File: config.mk
export PLATFORM = ihp-sg13g2
export DESIGN_NAME = mem_arbiter
export DESIGN_NICKNAME = d
export VERILOG_FILES = /design/src/rtl/cpu_types_pkg.sv /design/src/rtl/mem_arbiter_starve_ctr.sv /design/src/rtl/mem_arbiter.sv
export SDC_FILE = /design/constraint.sdc
export NUM_CORES = 1
export LEC_CHECK = 0
export BUFFER_PORTS_ARGS = -buffer_cell sg13g2_buf_4
export CORE_ASPECT_RATIO = 1.4
export CORE_UTILIZATION = 28
export DETAILED_ROUTE_END_ITERATION = 10
export PLACE_DENSITY = 0.84
export SLEW_MARGIN = 20
export SYNTH_ARGS = -nofsm -noshare
export SYNTH_HDL_FRONTEND = slang
export SYNTH_HIERARCHICAL = 1
export SYNTH_SLANG_ARGS = --single-unit
export TNS_END_PERCENT = 5
File: constraint.sdc
create_clock -name CLK -period 0.9 [get_ports CLK]
set_input_delay 0.18 -clock CLK [delete_from_list [all_inputs] [get_ports CLK]]
set_output_delay 0.18 -clock CLK [all_outputs]
set_load 0.1 [all_outputs]
File: src/rtl/cpu_types_pkg.sv
// Shared CPU memory-system types.
//   word_t      : 32-bit data word moved between caches and RAM
//   ramstate_t  : status reported by the RAM each cycle
//   arb_state_t : memory arbiter grant state
package cpu_types_pkg;

  typedef logic [31:0] word_t;

  typedef enum logic [1:0] {
    FREE   = 2'b00,
    BUSY   = 2'b01,
    ACCESS = 2'b10,
    ERROR  = 2'b11
  } ramstate_t;

  typedef enum logic [1:0] {
    IDLE   = 2'b00,
    DGRANT = 2'b01,
    IGRANT = 2'b10
  } arb_state_t;

endpackage

File: src/rtl/mem_arbiter_starve_ctr.sv
// arb_starve_ctr: counts consecutive dcache grants completed while the icache
// is left waiting. Only present in the MEM_ARB_FAIR_EN build.
// Ports:
//   CLK, nRST  clock, asynchronous active-low reset
//   inc_i      a dcache grant completed while iREN was pending
//   clr_i      icache served, or icache no longer requesting
//   sat_o      count has reached MAX: icache must be served next
`ifdef MEM_ARB_FAIR_EN
module arb_starve_ctr #(
  parameter int unsigned MAX = 4
) (
  input  logic CLK,
  input  logic nRST,
  input  logic inc_i,
  input  logic clr_i,
  output logic sat_o
);

  localparam int unsigned W = $clog2(MAX + 1);

  logic [W-1:0] cnt_q, cnt_d;

  assign sat_o = (cnt_q == W'(MAX));

  always_comb begin
    cnt_d = cnt_q;
    if (clr_i)
      cnt_d = '0;
    else if (inc_i && !sat_o)
      cnt_d = cnt_q + 1'b1;
  end

  always_ff @(posedge CLK or negedge nRST) begin
    if (!nRST)
      cnt_q <= '0;
    else
      cnt_q <= cnt_d;
  end

endmodule
`endif

File: src/rtl/mem_arbiter.sv
// mem_arbiter: shares the single-port RAM between icache fills and dcache
// fills/writebacks. One requester is granted at a time; the grant is held
// until the RAM reports ACCESS, then the FSM returns to IDLE for one
// turnaround cycle. Request address/data are passed through, not latched.
// Build option: MEM_ARB_FAIR_EN adds a starvation counter so the icache is
// served after STARVE_MAX consecutive dcache grants; otherwise the dcache
// has strict priority.
// Ports:
//   CLK, nRST                    clock, asynchronous active-low reset
//   iREN, iaddr / iwait, iload   icache request / response
//   dREN, dWEN, daddr, dstore    dcache request
//   dwait, dload                 dcache response
//   ramREN, ramWEN, ramaddr,
//   ramstore / ramload, ramstate RAM interface
module mem_arbiter
  import cpu_types_pkg::*;
#(
  parameter int unsigned ADDR_W     = 32,
  parameter int unsigned STARVE_MAX = 4
) (
  input  logic              CLK,
  input  logic              nRST,
  input  logic              iREN,
  input  logic [ADDR_W-1:0] iaddr,
  output logic              iwait,
  output word_t             iload,
  input  logic              dREN,
  input  logic              dWEN,
  input  logic [ADDR_W-1:0] daddr,
  input  word_t             dstore,
  output logic              dwait,
  output word_t             dload,
  output logic              ramREN,
  output logic              ramWEN,
  output logic [ADDR_W-1:0] ramaddr,
  output word_t             ramstore,
  input  word_t             ramload,
  input  ramstate_t         ramstate
);

  if (STARVE_MAX < 1) begin : g_bad_starve_max
    $error("STARVE_MAX must be at least 1");
  end

  arb_state_t state_q, state_d;
  logic       d_req;
  logic       i_first;  // icache overrides dcache priority in IDLE

  assign d_req = dREN | dWEN;
  assign iload = ramload;
  assign dload = ramload;

`ifdef MEM_ARB_FAIR_EN
  logic starve_inc, starve_clr, starve_sat;

  assign starve_inc = (state_q == DGRANT) && d_req && (ramstate == ACCESS) && iREN;
  assign starve_clr = ((state_q == IGRANT) && iREN && (ramstate == ACCESS)) ||
                      ((state_q == IDLE) && !iREN);
  assign i_first    = iREN && starve_sat;

  arb_starve_ctr #(.MAX(STARVE_MAX)) u_starve_ctr (
    .CLK   (CLK),
    .nRST  (nRST),
    .inc_i (starve_inc),
    .clr_i (starve_clr),
    .sat_o (starve_sat)
  );
`else
  assign i_first = 1'b0;
`endif

  always_ff @(posedge CLK or negedge nRST) begin
    if (!nRST)
      state_q <= IDLE;
    else
      state_q <= state_d;
  end

  // Next state and RAM/cache outputs. All outputs are decoded from the
  // registered state, so reset forces them straight to their idle values.
  always_comb begin
    state_d  = state_q;
    iwait    = 1'b1;
    dwait    = 1'b1;
    ramREN   = 1'b0;
    ramWEN   = 1'b0;
    ramaddr  = '0;
    ramstore = '0;
    unique case (state_q)
      IDLE: begin
        if (i_first)
          state_d = IGRANT;
        else if (d_req)
          state_d = DGRANT;
        else if (iREN)
          state_d = IGRANT;
      end
      DGRANT: begin
        if (!d_req) begin
          // Request withdrawn before completion: release the RAM.
          state_d = IDLE;
        end else begin
          ramaddr  = daddr;
          ramWEN   = dWEN;
          ramREN   = dREN & ~dWEN;  // write wins if both asserted
          ramstore = dstore;
          // BUSY/FREE/ERROR all hold the grant; ERROR is retried.
          if (ramstate == ACCESS) begin
            dwait   = 1'b0;
            state_d = IDLE;
          end
        end
      end
      IGRANT: begin
        if (!iREN) begin
          state_d = IDLE;
        end else begin
          ramaddr = iaddr;
          ramREN  = 1'b1;
          if (ramstate == ACCESS) begin
            iwait   = 1'b0;
            state_d = IDLE;
          end
        end
      end
      default: state_d = IDLE;
    endcase
  end

endmodule
File: ihp-sg13g2_excerpts/config.mk
# Some lines of ihp-sg13g2/config.mk
# The design's config.mk overrides what is set with ?=.
export DONT_USE_CELLS += \
sg13g2_lgcp_1 \
sg13g2_sighold \
sg13g2_slgcp_1 \
sg13g2_dfrbp_2
export CORE_MARGIN ?= 17.5
export PLACE_DENSITY ?= 0.65
export MIN_ROUTING_LAYER    ?= Metal2
export MAX_ROUTING_LAYER    ?= Metal5
File: ihp-sg13g2_excerpts/tech.lef
# Some lines of ihp-sg13g2/lef/sg13g2_tech.lef
LAYER Metal2
  TYPE ROUTING ;
  DIRECTION VERTICAL ;
  PITCH 0.48 ;
  WIDTH 0.20 ;
END Metal2
LAYER Metal3
  TYPE ROUTING ;
  DIRECTION HORIZONTAL ;
  PITCH 0.42 ;
  WIDTH 0.20 ;
END Metal3
LAYER Metal4
  TYPE ROUTING ;
  DIRECTION VERTICAL ;
  PITCH 0.48 ;
  WIDTH 0.20 ;
END Metal4
LAYER Metal5
  TYPE ROUTING ;
  DIRECTION HORIZONTAL ;
  PITCH 0.42 ;
  WIDTH 0.20 ;
END Metal5
# Some lines of ihp-sg13g2/lef/sg13g2_stdcell.lef
SITE CoreSite
  CLASS CORE ;
  SIZE 0.48 BY 3.78 ;
END CoreSite
File: ihp-sg13g2_excerpts/setRC.tcl
# Some lines of ihp-sg13g2/setRC.tcl
# Resistance in kohm and capacitance in pF, per um of wire. Final timing uses extracted values instead.
set_layer_rc -layer Metal2 -resistance 2.53519E-03 -capacitance 1.69121E-04
set_layer_rc -layer Metal3 -resistance 1.54329E-03 -capacitance 1.82832E-04
set_layer_rc -layer Metal4 -resistance 6.31424E-04 -capacitance 1.66454E-04
set_layer_rc -layer Metal5 -resistance 6.84051E-04 -capacitance 8.57431E-05
set_wire_rc -signal -resistance 2.07259E-03 -capacitance 1.73072E-04
set_wire_rc -clock -resistance 2.48603E-03 -capacitance 1.44812E-04
File: ihp-sg13g2_excerpts/cells.lib
/* An excerpt, not the whole library; the values are those that the flow read. It holds, for a
   selection of cell families, the type with the most instances after synthesis of run 1. It also
   covers part of the worst setup path after layout of run 1. Delay tables are given for some arcs
   of that path. Further tables are examples, with their first few index points only. Everything
   else is left out. */
/* ihp-sg13g2/lib/sg13g2_stdcell_typ_1p20V_25C.lib */
library (sg13g2_stdcell_typ_1p20V_25C) {
  delay_model : table_lookup;
  capacitive_load_unit (1,pf);
  leakage_power_unit : "1pW";
  time_unit : "1ns";
  voltage_unit : "1V";
  input_threshold_pct_fall : 50;
  input_threshold_pct_rise : 50;
  nom_temperature : 25;
  nom_voltage : 1.2;
  output_threshold_pct_fall : 50;
  output_threshold_pct_rise : 50;
  slew_lower_threshold_pct_fall : 20;
  slew_lower_threshold_pct_rise : 20;
  slew_upper_threshold_pct_fall : 80;
  slew_upper_threshold_pct_rise : 80;
  operating_conditions (sg13g2_stdcell_typ_1p20V_25C) {
    process : 1;
    temperature : 25;
    voltage : 1.2;
  }
  power_lut_template (POWER_7x7ds1) {
    variable_1 : input_transition_time;
    variable_2 : total_output_net_capacitance;
  }
  lu_table_template (TIMING_DELAY_7x7ds1) {
    variable_1 : input_net_transition;
    variable_2 : total_output_net_capacitance;
  }
  cell (sg13g2_a21o_1) {
    area : 12.7008;
    cell_leakage_power : 158.296;
    pin (X) {
      direction : "output";
      function : "((A1*A2)+B1)";
    }
    pin (A1) {
      direction : "input";
      capacitance : 0.00271758;
    }
    pin (A2) {
      direction : "input";
      capacitance : 0.00280734;
    }
    pin (B1) {
      direction : "input";
      capacitance : 0.00263163;
    }
  }
  cell (sg13g2_and2_1) {
    area : 9.072;
    cell_leakage_power : 137.61;
    pin (X) {
      direction : "output";
      function : "(A*B)";
    }
    pin (A) {
      direction : "input";
      capacitance : 0.00254256;
    }
    pin (B) {
      direction : "input";
      capacitance : 0.00253612;
    }
  }
  cell (sg13g2_buf_1) {
    area : 7.2576;
    cell_leakage_power : 110.317;
    pin (X) {
      direction : "output";
      function : "A";
      internal_power () {
        related_pin : "A";
        rise_power (POWER_7x7ds1) {
          index_1 ("0.0186, 0.0966");
          index_2 ("0.001, 0.0234, 0.039");
          values ( \
            "0.00571442, 0.00612442, 0.00611389", \
            "0.00544305, 0.00577911, 0.00585591" \
          );
        }
      }
    }
    pin (A) {
      direction : "input";
      capacitance : 0.00226339;
    }
  }
  cell (sg13g2_buf_4) {
    area : 14.5152;
    pin (X) {
      direction : "output";
      function : "A";
      timing () {
        related_pin : "A";
        timing_sense : positive_unate;
        timing_type : combinational;
        cell_fall (TIMING_DELAY_7x7ds1) {
          index_1 ("0.0186, 0.0966, 0.174, 0.3294, 0.6408, 1.263, 2.5074");
          index_2 ("0.001, 0.0936, 0.156, 0.2592, 0.432, 0.72, 1.2");
          values ( \
            "0.0624446, 0.126646, 0.162059, 0.219971, 0.3164, 0.47678, 0.744084", \
            "0.0998451, 0.165055, 0.200625, 0.258456, 0.354944, 0.515315, 0.782426", \
            "0.124525, 0.191821, 0.227359, 0.285247, 0.381483, 0.541902, 0.809068", \
            "0.159644, 0.231784, 0.267445, 0.325087, 0.421314, 0.581694, 0.848629", \
            "0.206049, 0.287523, 0.324136, 0.381138, 0.476863, 0.636349, 0.903047", \
            "0.260422, 0.356317, 0.393672, 0.451581, 0.546171, 0.704788, 0.970741", \
            "0.316414, 0.433542, 0.476436, 0.536923, 0.632485, 0.792146, 1.05667" \
          );
        }
      }
    }
    pin (A) {
      direction : "input";
      capacitance : 0.00370215;
    }
  }
  cell (sg13g2_inv_1) {
    area : 5.4432;
    cell_leakage_power : 63.0032;
    pin (Y) {
      direction : "output";
      function : "!(A)";
    }
    pin (A) {
      direction : "input";
      capacitance : 0.00286745;
    }
  }
  cell (sg13g2_nor2_1) {
    area : 7.2576;
    cell_leakage_power : 82.9235;
    pin (Y) {
      direction : "output";
      function : "!(A+B)";
      timing () {
        related_pin : "B";
        timing_sense : negative_unate;
        timing_type : combinational;
        cell_rise (TIMING_DELAY_7x7ds1) {
          index_1 ("0.0186, 0.0966, 0.174, 0.3294, 0.6408, 1.263, 2.5074");
          index_2 ("0.001, 0.0234, 0.039, 0.0648, 0.108, 0.18, 0.3");
          values ( \
            "0.0354437, 0.167884, 0.257977, 0.406183, 0.654438, 1.06774, 1.75696", \
            "0.0583183, 0.203188, 0.293381, 0.442158, 0.690831, 1.10461, 1.79402", \
            "0.0706742, 0.236449, 0.327929, 0.476635, 0.725244, 1.14, 1.82824", \
            "0.0875366, 0.294866, 0.395804, 0.54924, 0.798443, 1.21217, 1.90141", \
            "0.110238, 0.382659, 0.507416, 0.682432, 0.944948, 1.36212, 2.05097", \
            "0.139966, 0.503209, 0.664244, 0.885028, 1.19355, 1.64636, 2.34522", \
            "0.178398, 0.659607, 0.878351, 1.16965, 1.5666, 2.11326, 2.89652" \
          );
        }
      }
    }
    pin (A) {
      direction : "input";
      capacitance : 0.00304068;
    }
    pin (B) {
      direction : "input";
      capacitance : 0.00291906;
    }
  }
}
---- Cells and area after synthesis of run 1, for the excerpt's cell types ----
cells by type
  library cell      number  area of all instances (um2)
  buf_1             64      464.5
  nor2_1            35      254.0
  and2_1            34      308.4
  inv_1             34      185.1
  a21o_1            32      406.4
  other types (11)  23      382.8
  all cells         222     2001.3

---- Slew, load and delay along the final worst setup path of run 1 ----
Extracted parasitics: loads include the wires, and delays are computed at the effective capacitance, not at the whole load.
start of the path
  path type ............................... flip-flop to output port
  launch clock arrival .................... 0.1558 ns
arc by arc
  library cell  arc       edge in and out  wire delay to the input (ns)  input slew (ns)  fanout  output load (pF)  cell delay (ns)  arrival at the output (ns)
  dfrbpq_2      CLK -> Q  rise -> rise     0.0000                        0.0270           2       0.0103            0.1860           0.3417
  buf_2         A -> X    rise -> rise     0.0002                        0.0352           2       0.0076            0.0742           0.4161
  nand3b_1      B -> Y    rise -> fall     0.0000                        0.0277           2       0.0098            0.1132           0.5294
  buf_4         A -> X    fall -> fall     0.0001                        0.1040           5       0.0322            0.1241           0.6535
  buf_2         A -> X    fall -> fall     0.0003                        0.0402           3       0.0127            0.0869           0.7407
  nor2_1        B -> Y    fall -> rise     0.0001                        0.0322           1       0.0080            0.0815           0.8223
  a21o_1        B1 -> X   rise -> rise     0.0001                        0.0830           1       0.0147            0.1222           0.9446
  buf_8         A -> X    rise -> rise     0.0004                        0.0718           1       0.1042            0.1213           1.0663
end of the path
  data arrival time ....................... 1.0681 ns
  data required time ...................... 0.7200 ns
  path slack .............................. -0.3481 ns

==> summary.md, run 1 <==
| Metric | Value |
|---|---|
| Most common cell after layout, fill and taps aside | buf_4 |
| Die Height | 135 µm |
| Setup WS post-layout | -0.348 ns |
| Least-Margin Pin Slew | 0.166 ns |
| Well Taps | 0 |
| Via count | 1,612 |
| HPWL Detailed | 8.08 mm |
| Via/cell ratio | 4.54 |
| Antenna Violating Nets Remaining | 0 |
| Antenna cells | 0 |
| Synth Instances | 222 |
| Ratio of cells with drive above 1 in the final layout | 60.6% |
| Synthesized area | 0.00200 mm² |
| Clk slew on worst S/H paths | 0.03 ns |
| Sequential area share after synthesis | 4.90% |
| Initial antenna violation count | 0 |
| Final Cycle Share | 139% |
| Yosys warning total | 3 |
| Critical Path Max Stage Delay | 0.19 ns |
| Final Hold Fails | 0 |
| Initial detailed-routing violation count | 83 |
| Initial Utilization | 28.7% |
| RePlAce Congestion | 0.573 |
| Total grt overflow | 0 |
| TritonCTS clock tree | built |
| Fillers | 293 |
| Die area | 0.0144 mm² |
| Clk sinks | 2 |
| Post-synth cell types | 16 |
| Crit path kind | flop to output pin |
| Syn_nets | 357 |
| Required @ worst endpoint | 0.72 ns |
| Max-fanout violation count | 0 |
| FF-to-FF Start | state_q[1] |
| Final Skew | 0.00138 ns |
| Buf+Inv Stages, Crit Path | 4 |
| Dpl ws | -0.205 ns |
| Total GRT Usage | 9.21% |
| Drt wl/cell | 28.4 µm |
| Cell Area, Placed | 0.00414 mm² |
| Slew Limit Fails | 0 |
| Failing checks | setup timing |
| Leakage | 0.211 µW |
| Setup TNS | -19.54 ns |
| Max clock buf depth | 2 |
| Design area | 0.00503 mm² |
| Row Count | 26 |
| Status | complete, but fails checks |
| Cell mode on critical path | buf_2 |
| Max reg flops | 2 |
| Crit. Startpoint | state_q[1] |
| # hold bufs at CTS | 0 |
| Startpoint Class | flop |
| RSZ-0062 raised after global routing | true |
| Hold crit path type | primary input to asynchronous set/reset pin |
| Multi-input combinational cell area | 0.00111 mm² |
| Total iterations of the first detailed-routing run | 6 |
| First-pass GRT wire length | 14.0 mm |
| Layout net count | 491 |
| Clk Latency, worst-skew pair | 0.16 ns |
| Total CTS buffers | 3 |
| Min cycle time layout | 1.25 ns |
| Register area | 102 µm² |
| Stages on worst setup path | 7 |
| I/O pin cnt | 267 |
| Final wirelength | 10.1 mm |
| CP delay by family, top | buffers and inverters |
| Final instance count without filler cells | 355 |
| Vias in the first global route | 1,685 |
| Critical path capture point type | output pin |
| Root Buffer | buf_4 |
| Worst path slowest cell | dfrbpq_2 |
| CP Max Fanout | 5 |
| Most frequent cells in the layout | buf_4, buf_8, inv_1 |
| MaxCap Viol Count | 0 |
| Reg with most FFs | state_q |
| Remaining DRCs | 0 |
| DIE WIDTH | 106 µm |
| Slew margin rel. | 93.4% |
| PortBufs | 170 |
| Min Hold Slack | 0.202 ns |
| Endpoints failing setup | 68 |
| Reg2reg path depth | 4 |
| Yosys reg bits | 2 |
| Pwr Density | 459 mW/mm² |
| H-tree levels | 1 |
| Placeable core area | 0.00698 mm² |
| CP arrival | 1.07 ns |
| Syn_area_per_cell | 9.01 µm² |
| Maximum vdd drop | 2730 µV |
| Area Overhead vs Synth | 151% |
| Top flop regs | state_q (2) |
| Placed Cells incl. Taps | 344 |
| Crit-path cells | buf_2, nand3b_1, buf_4, buf_2, nor2_1, a21o_1, buf_8 |
| Highest clock rate | 801 MHz |
| Largest net degree at the start of global routing | 9 |
## worst paths after layout
check / to / slack, ns
max: ramaddr[0] / -0.35
min in group CLK: state_q[1] / 0.20
max reg2reg: state_q[1] / 0.17
min: state_q[1] / 0.20
min reg2reg: state_q[1] / 0.36
max in group asynchronous: state_q[0] / 0.68
## power by group
| part | switching, µW | internal (µW) |
|---|---|---|
| Combinational | 1120 | 875 |
| Sequential | 2.91 | 128 |
| Clock | 48.8 | 133 |
## worst reg2reg max path, stage by stage (launching register included)
cell      delay, ns
dfrbpq_2       0.19
buf_2          0.07
buf_1          0.08
nor2_1         0.06
nor4_1         0.17
## metal layers
| metal | GRT usage (%) | wire length [µm] |
|---|---|---|
| Metal2 | 22.9 | 5010 |
| Metal3 | 14.3 | 4710 |
| Metal4 | 0.640 | 353 |
| Metal5 | 0 | 0 |
## cell usage after synthesis, drive strengths merged
master	count	area share [%]
buf	75	33
nor2	36	13
and2	34	15
inv	34	9.2
a21o	32	20
nand2	3	1.1
dfrbpq	2	4.9
nand2b	2	1.2
nand3b	1	0.63
nor2b	1	0.45
nor4	1	0.54
o21ai	1	0.45
## logic make-up (layout without fill, tap and decap cells)
group	after synthesis	count (layout)	share of synthesized area (%)
AO/OA/AOI/OAI	33	33	20.8
buffers and inverters	109	242	41.8
flip-flops	2	2	4.90
AND/OR/NAND/NOR	78	78	32.5
## stage by stage
step / total power, µW / utilization, %
6_report: 2310 / 72.1
5_1_grt: 2390 / 72.1
4_1_cts: 2280 / 70.9
3_5_place_dp: 1790 / 59.2
3_3_place_gp: 1770 / 59.2
2_1_floorplan: 1760 / -
## timing repair
item / CTS / global route
gates resized for setup: 83 / 17
setup buffers: 4 / 3
pin swaps: 50 / 5
endpoints found under the setup margin: 68 / 68
## layout make-up
type,count,share of cell area (%)
flip-flops and latches,2,2.02
repair buffers,204,71.2
clock buffers,4,1.01
multi-input cells,111,22.1
inverters,34,3.68
Power figures use the tool's default switching activity.
==> run 2, diff against run 1 <==
Clock period 0.9 ns to 1.4 ns, I/O delays scaled along.
==> run 2 against run 1 <==
Effect of this change:
- the flow now finishes without violations
- non-clock buffer count fell by 11
- flip-flop and latch count did not move
- global-route usage fell by 0.83 points
- critical path type unchanged
- largest cell class unchanged
==> summary.md, run 2 (synthesized netlist as in run 1, its figures left out) <==
| Metric | Value |
|---|---|
| Min cycle time layout | 1.36 ns |
| RSZ-0062 raised after global routing | true |
| Placed Cells incl. Taps | 335 |
| Clk sinks | 2 |
| Comb pwr share | 86.4% |
| Top flop regs | state_q (2) |
| Clk slew on worst S/H paths | 0.03 ns |
| Via/cell ratio | 4.53 |
| Hold crit path type | primary input to flop |
| Initial detailed-routing violation count | 92 |
| Die area | 0.0144 mm² |
| Crit. Startpoint | state_q[1] |
| Max reg flops | 2 |
| PortBufs | 170 |
| RePlAce Congestion | 0.594 |
| Root Buffer | buf_4 |
| Ratio of cells with drive above 1 in the final layout | 56.3% |
| Startpoint Class | flop |
| Reg power frac | 6.1% |
| Total iterations of the first detailed-routing run | 4 |
| Required @ worst endpoint | 1.12 ns |
| Slew Limit Fails | 0 |
| Final Skew | 0.00297 ns |
| Area Overhead vs Synth | 128% |
| Status | finished, final reports clean |
| H-tree levels | 1 |
| Slew margin rel. | 93.4% |
| CP Max Fanout | 8 |
| Layout net count | 480 |
| MaxCap Viol Count | 0 |
| DIE WIDTH | 106 µm |
| I/O pin cnt | 267 |
| Most frequent cells in the layout | buf_4, buf_8, nor2_1 |
| Max-fanout violation count | 0 |
| Critical path endpoint | ramaddr[17] |
| P_int | 650 µW |
| TritonCTS clock tree | built |
| Max clock buf depth | 2 |
| # hold bufs at CTS | 0 |
| Vias in the first global route | 1,539 |
| Total GRT Usage | 8.38% |
| First-pass GRT wire length | 12.7 mm |
| Final instance count without filler cells | 343 |
| Fillers | 357 |
| FF-to-FF Start | state_q[1] |
| Largest net degree at the start of global routing | 9 |
| Reg2reg path depth | 2 |
| Multi-input combinational cell area | 0.00107 mm² |
| Clk pwr share | 7.5% |
| Highest clock rate | 736 MHz |
| Final Cycle Share | 97.0% |
| Switch share | 52.8% |
| HPWL Detailed | 8.02 mm |
| Via count | 1,553 |
| Register area | 99.8 µm² |
| Switch Pwr | 727 µW |
| Initial Utilization | 28.7% |
| Remaining DRCs | 0 |
| CP arrival | 1.08 ns |
| Final Hold Fails | 0 |
| Reg2reg setup slack | 0.90 ns |
| Total grt overflow | 0 |
| Well Taps | 0 |
| Total CTS buffers | 3 |
| Die Height | 135 µm |
| Placeable core area | 0.00698 mm² |
| Least-Margin Pin Slew | 0.166 ns |
| Endpoints failing setup | 0 |
| Pwr Density | 301 mW/mm² |
| Crit path kind | flop to output pin |
| Leakage | 0.218 µW |
| Antenna Violating Nets Remaining | 0 |
| Most common cell after layout, fill and taps aside | buf_4 |
| Reg-to-reg endpoint | state_q[1] |
| Clk Latency, worst-skew pair | 0.15 ns |
| Row Count | 26 |
| Initial antenna violation count | 0 |
| Antenna cells | 0 |
| Setup TNS | 0 ns |
| Maximum vdd drop | 3280 µV |
| Drt wl/cell | 27.2 µm |
| Final wirelength | 9.35 mm |
| Critical path capture point type | output pin |
| Reg with most FFs | state_q |
==> run 2: changes by cell type in the layout (fill, tap and decap cells not counted), moves of 5 or more <==
cell	change
buf_8	-28
buf_1	-5
buf_4	+22
and2_1	+5
and2_2	-5
nor2_1	+8
nor2_2	-8
==> run 2: final cells by class <==
cell class / count / share of cell area [%]
clock buffers: 3 / 0.954
inverters: 34 / 4.05
multi-input cells: 111 / 23.4
flip-flops and latches: 2 / 2.19
repair buffers: 193 / 69.4
==> run 2: power groups by stage <==
stage                     Combinational, µW  Clock (µW)  Sequential, µW
after global routing                   1230         112            84.4
after floorplan                        1040           0            83.3
after detailed placement               1040           0            84.1
after global placement                 1030           0            83.9
after CTS                              1140         105            84.0
final                                  1190         103            84.0
==> run 2: stage by stage <==
stage	setup slack [ns]	power [µW]	hold slack, ns	instance area (µm²)	utilization, %
after floorplan	0.0148	1130	0.274	2000	-
after global placement	0.0596	1120	0.296	4000	57.3
after detailed placement	0.0256	1130	0.305	4000	57.3
after CTS	0.000247	1330	0.278	4390	62.8
after global routing	-0.0252	1420	0.279	4570	65.4
final	0.0419	1380	0.281	4570	65.4
==> run 2: routing by layer <==
layer   up-vias  wire length [µm]  GRT usage [%]
Metal5        -                 0              0
Metal4        0               213          0.707
Metal3       36              4090           12.2
Metal2      678              5040           21.7
Metal1      839                 -              -
==> run 2: worst max-delay path, cell delays in order, from the launching register on <==
cell	delay [ns]
dfrbpq_2	0.19
nand2b_2	0.12
nor2_2	0.14
buf_2	0.14
buf_8	0.09
a21o_1	0.13
buf_8	0.12
==> run 2: repair_timing <==
action,in CTS,in global routing
hold endpoints to repair,0,0
resized for setup,42,19
setup buffers,0,5
setup endpoints to repair,41,57
pin swaps,2,7
==> run 2: how the worst min path moves through the flow <==
stage | startpoint | depth (start not counted) | slack [ns] | end
2_1_floorplan | state_q[0] | 1 | 0.27 | state_q[1]
3_3_place_gp | state_q[0] | 1 | 0.30 | state_q[1]
3_5_place_dp | state_q[0] | 1 | 0.30 | state_q[1]
4_1_cts | iREN | 3 | 0.28 | state_q[1]
5_1_grt | iREN | 3 | 0.28 | state_q[1]
6_report | iREN | 3 | 0.28 | state_q[1]
==> run 3, diff against run 2 <==
Settings changed: CORE_UTILIZATION 28 to 30, PLACE_DENSITY 0.84 to 0.89.
Clock period 1.4 ns to 1.65 ns, I/O delays scaled along.
==> run 3 against run 2 <==
Effect of this change:
- first-iteration DRC count grew 2.2%
- setup slack gained 0.11 ns
- wire length shrank 8.5%
- combinational power shrank 26%
- non-clock buffer count shrank 3
- via count shrank 7.6%
==> summary.md, run 3 (synthesized netlist as in run 1, its figures left out) <==
| Metric | Value |
|---|---|
| Status | finished, final reports clean |
| DIE WIDTH | 104 µm |
| Layout net count | 477 |
| Switch share | 57.3% |
| Least-Margin Pin Slew | 0.168 ns |
| Setup bufs post-CTS | 0 |
| Reg-to-reg endpoint | state_q[1] |
| Required @ worst endpoint | 1.32 ns |
| Initial detailed-routing violation count | 94 |
| Reg2reg setup slack | 1.04 ns |
| Max clock buf depth | 2 |
| Slew margin rel. | 93.3% |
| RePlAce Congestion | 0.595 |
| Row Count | 25 |
| Critical Path Max Stage Delay | 0.20 ns |
| Crit-path cells | nand2b_2, nor2_2, buf_2, buf_1, a21o_1, buf_4 |
| Via count | 1,435 |
| Most common cell after layout, fill and taps aside | buf_4 |
| Final Skew | 0.00204 ns |
| First-pass GRT wire length | 12.1 mm |
| WHS Path Cells | 1 |
| Post-route Metal2 wirelength | 4.21 mm |
| Power, Total | 1030 µW |
| RSZ-0062 raised after global routing | false |
| Total CTS buffers | 3 |
| Area Overhead vs Synth | 101% |
| Crit path kind | flop to output pin |
| Pwr Density | 256 mW/mm² |
| Highest clock rate | 667 MHz |
| Max layer used | Metal4 |
| Setup TNS | 0 ns |
| Die Height | 132 µm |
| Crit. Startpoint | state_q[1] |
| Slew Limit Fails | 0 |
| Most frequent cells in the layout | buf_4, nor2_1, inv_1, and2_1, a21o_1 |
| HPWL Detailed | 8.05 mm |
| Total grt overflow | 0 |
| Clk pwr share | 8.5% |
| DR WL Metal4 | 150 µm |
| Final instance count without filler cells | 340 |
| Min-Delay Endpoint | state_q[1] |
| Clk slew on worst S/H paths | 0.03 ns |
| Register area | 98.0 µm² |
| Min-delay src | state_q[0] |
| Reg2reg path depth | 2 |
| I/O pin cnt | 267 |
| Initial Utilization | 30.9% |
| Endpoints failing setup | 0 |
| Ratio of cells with drive above 1 in the final layout | 53.5% |
| MaxCap Viol Count | 0 |
| Die area | 0.0137 mm² |
| Reg with most FFs | state_q |
| Drt wl/cell | 25.2 µm |
| Top flop regs | state_q (2) |
| Final wirelength | 8.55 mm |
| H-tree levels | 1 |
| Startpoint Class | flop |
| FF-to-FF Start | state_q[1] |
| Dpl ws | 0.186 ns |
| Metal3 wire length | 4.19 mm |
| Leakage | 0.198 µW |
| P_int | 441 µW |
| Hold crit path type | flop to flop |
| Via/cell ratio | 4.22 |
| Cell Area, Placed | 0.00399 mm² |
| Maximum vdd drop | 2170 µV |
| Design area | 0.00403 mm² |
| Placeable core area | 0.00649 mm² |
| Comb pwr share | 84.7% |
| PortBufs | 170 |
| Total GRT Usage | 8.30% |
| Worst path slowest cell | dfrbpq_1 |
| Antenna Violating Nets Remaining | 0 |
| Root Buffer | buf_4 |
| CP Max Fanout | 8 |
| Vias in the first global route | 1,547 |
| Antenna cells | 0 |
| Final Cycle Share | 90.9% |
| # resized after CTS | 0 |
| Largest net degree at the start of global routing | 9 |
| CP arrival | 1.17 ns |
| Final Hold Fails | 0 |
| Setup WS post-layout | 0.150 ns |
| Total iterations of the first detailed-routing run | 4 |
| Remaining DRCs | 0 |
| Initial antenna violation count | 0 |
| Switch Pwr | 592 µW |
| Fillers | 372 |
| Well Taps | 0 |
| # hold bufs at CTS | 0 |
| TritonCTS clock tree | built |
| Max reg flops | 2 |
| Placed Cells incl. Taps | 337 |
| Clk Latency, worst-skew pair | 0.15 ns |
| Min cycle time layout | 1.50 ns |
| Reg power frac | 6.9% |
| Clk sinks | 2 |
| Critical path capture point type | output pin |
| Multi-input combinational cell area | 0.00107 mm² |
| Max-fanout violation count | 0 |
==> run 3: cell count changes in the layout (fill, tap and decap cells not counted), sizes merged <==
cell  change
buf       -3
==> run 3: metrics by stage <==
| step | util, % | hold WS (ns) |
|---|---|---|
| floorplan | - | 0.274 |
| global placement | 61.5 | 0.293 |
| detailed placement | 61.5 | 0.325 |
| CTS | 62.1 | 0.327 |
| global route | 62.1 | 0.341 |
| finish | 62.1 | 0.326 |
==> run 3: cell type report <==
class                   instances  share of cell area, %
clock buffers                   3                   1.08
repair buffers                190                   65.4
flip-flops and latches          2                   2.43
multi-input cells             111                   26.5
inverters                      34                   4.59
==> run 3: how the worst max path moves through the flow <==
stage               slack, ns     endpoint
CTS                      0.14  ramaddr[27]
finish                   0.15  ramaddr[27]
detailed placement       0.19  ramaddr[27]
global route             0.04  ramaddr[22]
global placement         0.21  ramaddr[22]
floorplan                0.16       ramREN
==> run 3: power by group through the flow <==
| stage | clock network (µW) | logic [µW] | registers (µW) |
|---|---|---|---|
| 6_report | 87.5 | 875 | 71.0 |
| 5_1_grt | 93.7 | 906 | 71.3 |
| 4_1_cts | 89.4 | 880 | 71.0 |
| 3_5_place_dp | 0 | 878 | 71.5 |
| 3_3_place_gp | 0 | 871 | 71.1 |
| 2_1_floorplan | 0 | 886 | 70.6 |
==> run 3: worst max-delay path: cells and delay by family, from the launching register on <==
family	cells	cell delay, ns
compound gates	1	0.14
buf+inv	3	0.45
flops	1	0.20
simple gates	2	0.22
==> run 3: per-layer routing <==
metal   GRT usage [%]  vias up
Metal1              -      835
Metal2           19.8      567
Metal5              0        -
Metal3           13.7       33
Metal4          0.457        0
